File: config.mk
export PLATFORM = asap7
export DESIGN_NAME = eth_tx_framer_flat
export DESIGN_NICKNAME = d
export VERILOG_FILES = /design/src/rtl/axi_stream_if.sv /design/src/rtl/eth_tx_framer.sv /design/src/flat_wrapper.sv
export SDC_FILE = /design/constraint.sdc
export NUM_CORES = 1
export LEC_CHECK = 0
export ABC_AREA = 1
export ABC_CLOCK_PERIOD_IN_PS = 290
export BUFFER_PORTS_ARGS = -buffer_cell BUFx2_ASAP7_75t_R
export CAP_MARGIN = 20
export CORE_ASPECT_RATIO = 1.5
export CORE_UTILIZATION = 55
export CORNER = BC
export CTS_BUF_LIST = BUFx16f_ASAP7_75t_R
export DETAILED_ROUTE_END_ITERATION = 12
export GPL_TIMING_DRIVEN = 0
export HOLD_SLACK_MARGIN = 15.0
export PLACE_DENSITY = 0.82
export SYNTH_ARGS = -nofsm -noshare
export SYNTH_HDL_FRONTEND = slang
export SYNTH_SLANG_ARGS = --single-unit
File: constraint.sdc
# times in ps, capacitances in fF
create_clock -name clk -period 290 [get_ports clk]
set_input_delay 14.5 -clock clk [delete_from_list [all_inputs] [get_ports clk]]
set_output_delay 14.5 -clock clk [all_outputs]
set_load 1 [all_outputs]
File: src/rtl/axi_stream_if.sv
// Byte-stream handshake bundle (tdata/tvalid/tready/tlast) between the TCP sender and the Ethernet TX framer.
`ifndef INPUTWIDTH
`define INPUTWIDTH 8
`endif

interface axi_stream_if #(
  parameter int DATA_WIDTH = `INPUTWIDTH
) ();
  logic [DATA_WIDTH-1:0] tdata;
  logic                  tvalid;
  logic                  tready;
  logic                  tlast;

  modport master (output tdata, output tvalid, output tlast, input tready);
  modport slave  (input tdata, input tvalid, input tlast, output tready);
endinterface

File: src/rtl/eth_tx_framer.sv
// GMII transmit framer: prepends preamble/SFD, enforces the inter-frame gap and aborts on underrun/oversize.
// Optional TX_FRAMER_STATS_EN adds saturating frames_sent / frames_aborted counters.
`ifndef INPUTWIDTH
`define INPUTWIDTH 8
`endif

module eth_tx_framer #(
  parameter int DATA_WIDTH      = `INPUTWIDTH,
  parameter int PREAMBLE_BYTES  = 7,
  parameter int IFG_BYTES       = 12,
  parameter int MAX_FRAME_BYTES = 1522
) (
  input  logic        clk,
  input  logic        rst,
  axi_stream_if.slave s_axis,
  output logic [7:0]  gmii_txd,
  output logic        gmii_tx_en,
  output logic        gmii_tx_er,
  output logic        busy,
  output logic        underrun
`ifdef TX_FRAMER_STATS_EN
  ,
  output logic [31:0] frames_sent,
  output logic [15:0] frames_aborted
`endif
);

  localparam logic [2:0] ST_IDLE  = 3'd0;
  localparam logic [2:0] ST_PRE   = 3'd1;
  localparam logic [2:0] ST_SFD   = 3'd2;
  localparam logic [2:0] ST_DATA  = 3'd3;
  localparam logic [2:0] ST_TAIL  = 3'd4;
  localparam logic [2:0] ST_ERR   = 3'd5;
  localparam logic [2:0] ST_DRAIN = 3'd6;
  localparam logic [2:0] ST_IFG   = 3'd7;

  localparam logic [7:0]  PRE_LAST = 8'(PREAMBLE_BYTES);
  localparam logic [7:0]  IFG_LAST = 8'(IFG_BYTES - 1);
  localparam logic [15:0] MAX_LEN  = 16'(MAX_FRAME_BYTES);

  localparam logic [7:0] SYM_PRE = 8'h55;
  localparam logic [7:0] SYM_SFD = 8'hD5;

  logic [2:0]  state, state_nx;
  logic [7:0]  pre_cnt, pre_cnt_nx;
  logic [7:0]  ifg_cnt, ifg_cnt_nx;
  logic [15:0] byte_cnt, byte_cnt_nx;
  logic        tlast_seen, tlast_seen_nx;
  logic [7:0]  txd_nx;
  logic        tx_en_nx, tx_er_nx, underrun_nx;
  logic        frame_done, frame_abort;

  assign s_axis.tready = (state == ST_SFD) || (state == ST_DATA) || (state == ST_DRAIN);
  assign busy          = (state != ST_IDLE);

  // NOTE: every signal assigned here gets a default first so no path can infer a latch.
  always_comb begin
    state_nx      = state;
    pre_cnt_nx    = pre_cnt;
    ifg_cnt_nx    = ifg_cnt;
    byte_cnt_nx   = byte_cnt;
    tlast_seen_nx = tlast_seen;
    txd_nx        = 8'h00;
    tx_en_nx      = 1'b0;
    tx_er_nx      = 1'b0;
    underrun_nx   = 1'b0;
    frame_done    = 1'b0;
    frame_abort   = 1'b0;

    case (state)
      ST_IDLE: begin
        if (s_axis.tvalid) begin
          state_nx    = ST_PRE;
          txd_nx      = SYM_PRE;
          tx_en_nx    = 1'b1;
          pre_cnt_nx  = 8'd1;
          byte_cnt_nx = 16'd0;
        end
      end

      ST_PRE: begin
        tx_en_nx = 1'b1;
        if (pre_cnt >= PRE_LAST) begin
          txd_nx   = SYM_SFD;
          state_nx = ST_SFD;
        end else begin
          txd_nx     = SYM_PRE;
          pre_cnt_nx = pre_cnt + 8'd1;
        end
      end

      ST_SFD, ST_DATA: begin
        // The PHY cannot stall, so a missing byte or one past the size limit kills the frame.
        if (!s_axis.tvalid || (byte_cnt == MAX_LEN)) begin
          state_nx      = ST_ERR;
          tx_en_nx      = 1'b1;
          tx_er_nx      = 1'b1;
          underrun_nx   = 1'b1;
          frame_abort   = 1'b1;
          tlast_seen_nx = s_axis.tvalid && s_axis.tlast;
        end else begin
          txd_nx      = s_axis.tdata[7:0];
          tx_en_nx    = 1'b1;
          byte_cnt_nx = byte_cnt + 16'd1;
          state_nx    = s_axis.tlast ? ST_TAIL : ST_DATA;
        end
      end

      ST_TAIL: begin
        state_nx   = ST_IFG;
        ifg_cnt_nx = 8'd1;
        frame_done = 1'b1;
      end

      ST_ERR: begin
        ifg_cnt_nx = 8'd1;
        state_nx   = tlast_seen ? ST_IFG : ST_DRAIN;
      end

      ST_DRAIN: begin
        if (s_axis.tvalid && s_axis.tlast) begin
          state_nx   = ST_IFG;
          ifg_cnt_nx = 8'd1;
        end
      end

      ST_IFG: begin
        // One gap cycle short: the IDLE cycle that sees the next tvalid supplies the last one.
        if (ifg_cnt >= IFG_LAST) begin
          state_nx = ST_IDLE;
        end else begin
          ifg_cnt_nx = ifg_cnt + 8'd1;
        end
      end

      default: state_nx = ST_IDLE;
    endcase
  end

  // NOTE: registers use non-blocking assignments so every flop samples pre-edge values.
  always_ff @(posedge clk or posedge rst) begin
    if (rst) begin
      state      <= ST_IDLE;
      pre_cnt    <= 8'd0;
      ifg_cnt    <= 8'd0;
      byte_cnt   <= 16'd0;
      tlast_seen <= 1'b0;
      gmii_txd   <= 8'h00;
      gmii_tx_en <= 1'b0;
      gmii_tx_er <= 1'b0;
      underrun   <= 1'b0;
    end else begin
      state      <= state_nx;
      pre_cnt    <= pre_cnt_nx;
      ifg_cnt    <= ifg_cnt_nx;
      byte_cnt   <= byte_cnt_nx;
      tlast_seen <= tlast_seen_nx;
      gmii_txd   <= txd_nx;
      gmii_tx_en <= tx_en_nx;
      gmii_tx_er <= tx_er_nx;
      underrun   <= underrun_nx;
    end
  end

`ifdef TX_FRAMER_STATS_EN
  always_ff @(posedge clk or posedge rst) begin
    if (rst) begin
      frames_sent    <= 32'd0;
      frames_aborted <= 16'd0;
    end else begin
      if (frame_done && (frames_sent != 32'hFFFF_FFFF)) begin
        frames_sent <= frames_sent + 32'd1;
      end
      if (frame_abort && (frames_aborted != 16'hFFFF)) begin
        frames_aborted <= frames_aborted + 16'd1;
      end
    end
  end
`else
  logic unused_stats;
  assign unused_stats = frame_done ^ frame_abort;
`endif

endmodule

File: src/flat_wrapper.sv
// flat-port wrapper written by rule: the top's interface ports become plain ports
module eth_tx_framer_flat 
#(
  parameter int DATA_WIDTH      = `INPUTWIDTH,
  parameter int PREAMBLE_BYTES  = 7,
  parameter int IFG_BYTES       = 12,
  parameter int MAX_FRAME_BYTES = 1522
)
  (clk, rst, gmii_txd, gmii_tx_en, gmii_tx_er, busy, underrun, s_axis_tdata, s_axis_tvalid, s_axis_tlast, s_axis_tready);
  axi_stream_if #(.DATA_WIDTH(DATA_WIDTH)) s_axis_i ();
  input  logic clk;
  input  logic rst;
  output logic [7:0] gmii_txd;
  output logic gmii_tx_en;
  output logic gmii_tx_er;
  output logic busy;
  output logic underrun;
  input wire logic [$bits(s_axis_i.tdata)-1:0] s_axis_tdata;
  input wire logic [$bits(s_axis_i.tvalid)-1:0] s_axis_tvalid;
  input wire logic [$bits(s_axis_i.tlast)-1:0] s_axis_tlast;
  output wire logic [$bits(s_axis_i.tready)-1:0] s_axis_tready;
  assign s_axis_i.tdata = s_axis_tdata;
  assign s_axis_i.tvalid = s_axis_tvalid;
  assign s_axis_i.tlast = s_axis_tlast;
  assign s_axis_tready = s_axis_i.tready;
  eth_tx_framer #(.DATA_WIDTH(DATA_WIDTH), .PREAMBLE_BYTES(PREAMBLE_BYTES), .IFG_BYTES(IFG_BYTES), .MAX_FRAME_BYTES(MAX_FRAME_BYTES)) u_core (.clk(clk), .rst(rst), .s_axis(s_axis_i), .gmii_txd(gmii_txd), .gmii_tx_en(gmii_tx_en), .gmii_tx_er(gmii_tx_er), .busy(busy), .underrun(underrun));
endmodule
Yosys cells after proc, flatten, opt, wreduce, memory -nomap -nowiden
Index checks and enable logic that the tools add are counted.
{ "classes": {"n_addsub": 3, "magnitude_cmp": 2, "eq_ne": 15, "muxes": 25, "reduce_logical": 18} }
{ "op_table": {"columns": ["cell", "n"], "rows": [
  ["2-to-1 mux 8 bit", 6],
  ["one-hot mux 8 bit (3 select lines)", 2],
  ["2-to-1 mux 16 bit", 2],
  ["one-hot mux 16 bit (2 select lines)", 1],
  ["one-hot mux 3 bit (7 select lines)", 1],
  ["2-to-1 mux 3 bit", 6],
  ["adder 16 x 1 -> 16 bit (second input constant)", 1],
  ["adder 8 x 1 -> 8 bit (second input constant)", 2],
  ["equality test 16 x 11 -> 1 bit (second input constant)", 1],
  ["one-hot mux 8 bit (2 select lines)", 1],
  ["equality test 3 bit (second input constant)", 4],
  ["!= test 2 bit (second input constant)", 5],
  ["AND reduction 3 bit", 3],
  [">= comparator 8 x 3 -> 1 bit (second input constant)", 1],
  [">= comparator 8 x 4 -> 1 bit (second input constant)", 1],
  ["2-to-1 mux 7 bit", 1],
  ["equality test 3 x 2 -> 1 bit (second input constant)", 2],
  ["nonzero test 3 bit", 2],
  ["2-to-1 mux 1 bit", 4],
  ["!= test 2 x 1 -> 1 bit (second input constant)", 2],
  ["AND reduction 4 bit", 1],
  ["nonzero test 2 bit", 2],
  ["OR reduction 2 bit", 2],
  ["equality test 3 x 1 -> 1 bit (second input constant)", 1],
  ["7 further kinds", 9]
]} }
{ "word_totals": {"ff_bits": 46, "inputBits": 12, "out_inout_bits": 13, "elab_cells": 71} }

Longest topological paths before layout
{ "logic_depth": {"word_depth": 4, "mapped_depth": 10} }

Least setup slack after synthesis
Ideal clock, no wire load.
{ "synth_path": {"path_kind": "register to register", "from": "reg u_core.state[2]", "to": "reg u_core.byte_cnt[7]", "arrival_time_ps": 182.4, "required_ps": 274.5, "slack_ps": 92.1, "stages_incl_launch_ff": 9, "path_buffers": 2, "path_cell_list": "DFFASRHQNx1 -> INVx5 -> NOR2x2 -> INVx6 -> AND2x4 -> AOI21x1 -> BUFx6f -> BUFx12f -> OAI21x1"} }
{ "synth_between": {"elab_chain_cells": 4, "elab_cells_between_ends": 9, "classes_between": "eq/ne (4); mux (1); reduce/logical (4)"} }
{ "synth_lines": {"columns": ["item", "line_no", "source"], "rows": [
  ["from (decl)", "eth_tx_framer.sv:44", "logic [2:0] state, state_nx;"],
  ["from (signal assigned)", "eth_tx_framer.sv:153", "state <= state_nx;"],
  ["equality test 3 x 2 -> 1 bit", "eth_tx_framer.sv:70", "case (state)"],
  ["OR reduction 2 bit", "eth_tx_framer.sv:70", null],
  ["!= test 2 bit (no source line) or nonzero test 2 bit (tied branches)", null, null],
  ["AND reduction 3 bit (no source line)", null, null],
  ["to (signal assigned)", "eth_tx_framer.sv:156", "byte_cnt <= byte_cnt_nx;"],
  ["to (decl)", "eth_tx_framer.sv:47", "logic [15:0] byte_cnt, byte_cnt_nx;"]
]} }
Several ways; a longest one is shown, not always the timed one.
A chain may end at the register's enable or synchronous reset.

Worst setup path after layout
{ "layout_path": {"from": "reg u_core.state[2]", "to": "out s_axis_tready"} }
{ "layout_between": {"elab_chain_cells": 3, "elab_cells_between_ends": 5, "classes_between": "eq/ne (3); reduce/logical (2)"} }
{ "layout_lines": {"columns": ["item", "line_no", "source"], "rows": [
  ["equality test 3 x 2 -> 1 bit", "eth_tx_framer.sv:53", "assign s_axis.tready = (state == ST_SFD) || (state == ST_DATA) || (state == ST_DRAIN);"],
  ["logical OR 1 bit", "eth_tx_framer.sv:53", null],
  ["logical OR 1 bit *", "eth_tx_framer.sv:53", null],
  ["to (decl)", "flat_wrapper.sv:21", "output wire logic [$bits(s_axis_i.tready)-1:0] s_axis_tready;"]
]} }
Mark *: on every way between the ends. The rest lies on a longest branch, timed or not.

==> results.toml <==
[outcome]
status = "complete, no violations"

[yosys]
synth_area_per_cell_um2 = 0.132
synth_warnings = 1
seq_area_frac_synth_pct = 40.0
syn_inst = 329
yosysTopAreaCellShare_pct = 40.0
synth_top_area_cell = "DFFASRHQNx1"
synth_ff_type = "DFFASRHQNx1"
postSynthRegisterBits = 46
synthDistinctLibCells = 30
ys_async_sr_fraction_pct = 100
synth_area_leaders = "DFFASRHQNx1 (40%), NAND2x1 (11%), NOR2x1 (8.4%), OAI21x1 (6.2%), AOI21x1 (5.4%)"
netlist_area_um2 = 43.6

[timing]
period_share_pct = 76.2
setup_violations = 0
hold_slack_ps = 15.7
fin_tns_setup_ps = 0
max_freq_ghz = 4.53
drv_slew = 0
fin_crit_ps = 221
hold_viol = 0
slew-limit-headroom_pct = 80.1
clock-skew-final_ps = 3.07
rsz0062_at_grt = "no"
worstMarginPinSlew_ps = 63.7

[finish]
syn_to_final_growth_pct = 23.2
multi_input_area_um2 = 22.4
fin_util_pct = 68.7
regArea_um2 = 17.4
final_common_cell = "NAND2x1"
diodes = 0
layout_common_cells = "NAND2x1 (57), BUFx2 (52), DFFASRHQNx1 (46), TIEHIx1 (46), NOR2x1 (42)"
nets = 442
n_fill_cell = 411
drive_gt1_share_pct = 25.3

[floorplanning]
die_y_um = 12.9
start_util_pct = 55.8
dieArea_um2 = 120
coreArea_um2 = 78.1
rows = 40
die_w_um = 9.27
ioPinCount = 25

[placed_design]
numPortBuffers = 23
dp_hpwl_um = 575
place.gp.congestion = 0.578

[power_and_ir_drop]
power.switching_mw = 0.483
p_per_area_nw_per_um2 = 20700
clockPowerShare_pct = 23.6
max-vdd-ir-drop_v = 0.00647
seqPwrFrac_pct = 26.2
switching_share_pct = 43.4
internal_power_mw = 0.630
combPwrFrac_pct = 50.2
p_leak_nw = 26.9

[setup_path]
timing.critical_path.mode_cell = "BUFx2"
worstSetupPathType = "reg -> out"
cp.arrival_ps = 206
slowest_stage = "DFFASRHQNx1"
path_delay_family = "flip-flops"
path_max_fanout = 10
max_stage_delay_ps = 66
cp.required_ps = 276
critPathLaunchType = "register"
worst-path-buf-inv = 3
worst_setup_path_end_kind = "primary output"
cp_cell_sequence = "INVx5 -> NOR2x2 -> BUFx2 -> AO21x1 -> BUFx2"

[cts]
path_clk_slew_ps = 9
insertion_delay_ps = 33
htreeDepth = 2
cts_buffers = 5
cts_sinks = 46
cts_tree = "done"
clockBufferDepth = 2
clockRootBuffer = "BUFx16f"

[global_route]
grt_first_pass_wirelength_mm = 1.28
grt_util_m4_pct = 1.90
grt_usage_pct = 8.25
grt_pass1_vias = 2881
grt_use_m3_pct = 20.4
gr-total-overflow = 0
grt_max_degree = 24
busiest_layer = "M3"
use_m2_pct = 14.9

[route]
drc = 0
vias = 2933
dr.pass1.iters = 4
m3_wirelength_um = 446
viasPerCell = 5.74
wl_m2_um = 235
m4_wirelength_um = 36
wl_per_cell_um = 1.45
final_antenna_net_count = 0
drtIter0Drc = 35
wl_um = 743

[job]
drv_cap = 0

[min_path]
hp-class = "in -> reg"
==> worst paths after layout <==
kind | to | slack, ps | depth (start not counted) | start
hold reg to reg | u_core.pre_cnt[4]$_DFFE_PP0P_ | 36 | 1 | u_core.pre_cnt[4]$_DFFE_PP0P_
min in group asynchronous | u_core.ifg_cnt[3]$_DFFE_PP0P_ | 16 | 4 | rst
setup / recovery | s_axis_tready | 69 | 5 | u_core.state[2]$_DFFE_PP0P_
max in group asynchronous | u_core.pre_cnt[0]$_DFFE_PP0P_ | 228 | 5 | rst
hold / removal | u_core.gmii_txd[3]$_DFF_PP0_ | 16 | 4 | s_axis_tdata[3]
setup reg to reg | u_core.byte_cnt[11]$_DFFE_PP0P_ | 70 | 8 | u_core.state[2]$_DFFE_PP0P_
==> kinds of logic (layout without fill, tap and decap cells) <==
logic type / count (synthesis) / count (layout) / synth area share, %
other: 1 / 46 / 0.100
XOR/XNOR: 7 / 7 / 2.58
buffers and inverters: 63 / 120 / 8.60
AND/OR/NAND/NOR: 139 / 139 / 30.5
AO/OA/AOI/OAI: 73 / 73 / 18.2
flip-flops: 46 / 46 / 40.0
==> power by group through the flow <==
| stage | clock (mW) | combinational (mW) | sequential [mW] |
|---|---|---|---|
| after floorplan | 0 | 0.473 | 0.291 |
| after global placement | 0 | 0.540 | 0.295 |
| after detailed placement | 0 | 0.550 | 0.295 |
| after CTS | 0.265 | 0.558 | 0.292 |
| after global routing | 0.274 | 0.584 | 0.295 |
| final | 0.262 | 0.558 | 0.292 |
==> what timing repair did <==
| item | CTS | global route |
|---|---|---|
| hold buffers | 22 | 2 |
| endpoints found under the hold margin | 14 | 2 |
| gates resized for setup | 0 | 0 |
| setup buffers | 0 | 0 |
| setup endpoints to repair | 0 | 0 |
==> flip-flops by register name (all words and copies together) (netlist names) <==
name               cells
u_core.gmii_txd        8
u_core.byte_cnt       16
u_core.gmii_tx_er      1
u_core.tlast_seen      1
u_core.pre_cnt         8
u_core.gmii_tx_en      1
u_core.state           3
u_core.ifg_cnt         8
==> synth_stat cells (3+ instances only) <==
library cell / n
AND2x2: 10
AND3x1: 9
AND4x1: 3
AO21x1: 21
AOI21x1: 20
BUFx2: 5
BUFx3: 7
DFFASRHQNx1: 46
INVx1: 41
INVx2: 6
NAND2x1: 57
NAND2x2: 3
NAND3x1: 6
NOR2x1: 42
NOR2x2: 3
NOR3x1: 3
OA21x2: 5
OAI21x1: 23
OAI22x1: 3
XNOR2x2: 3
XOR2x2: 4
==> cell type report <==
class	count	share of cell area (%)
buffer	14	2.58
inverter	49	4.40
tie	46	3.75
sequential	46	32.5
clock buffer	5	2.99
tap	80	4.35
clock inverter	3	0.462
timing repair buffer	49	7.36
multi-input combinational	219	41.6
==> routing by layer <==
layer / vias to the layer above / share of wire [%]
M1: 1182 / -
M2: 1626 / 32
M3: 97 / 60
M4: 28 / 4.8
M5: 0 / 3.2
M6: 0 / 0
M7: - / 0
==> tightest hold or removal path, cell delays in order <==
cell and delay, ps:
BUFx2 10, BUFx2 12, BUFx2 12, AND3x1 11
==> through the flow <==
step                      total power, mW  instances  setup slack (ps)  area, µm²
after floorplan                     0.763        374              92.1       45.5
after detailed placement            0.845        479              74.6       50.1
after CTS                            1.11        509              69.4       53.5
final                                1.11        511              69.1       53.7
after global routing                 1.15        511              62.6       53.7
after global placement              0.835        477              74.4       49.6
Note: power is estimated with default switching activity, not from simulation.
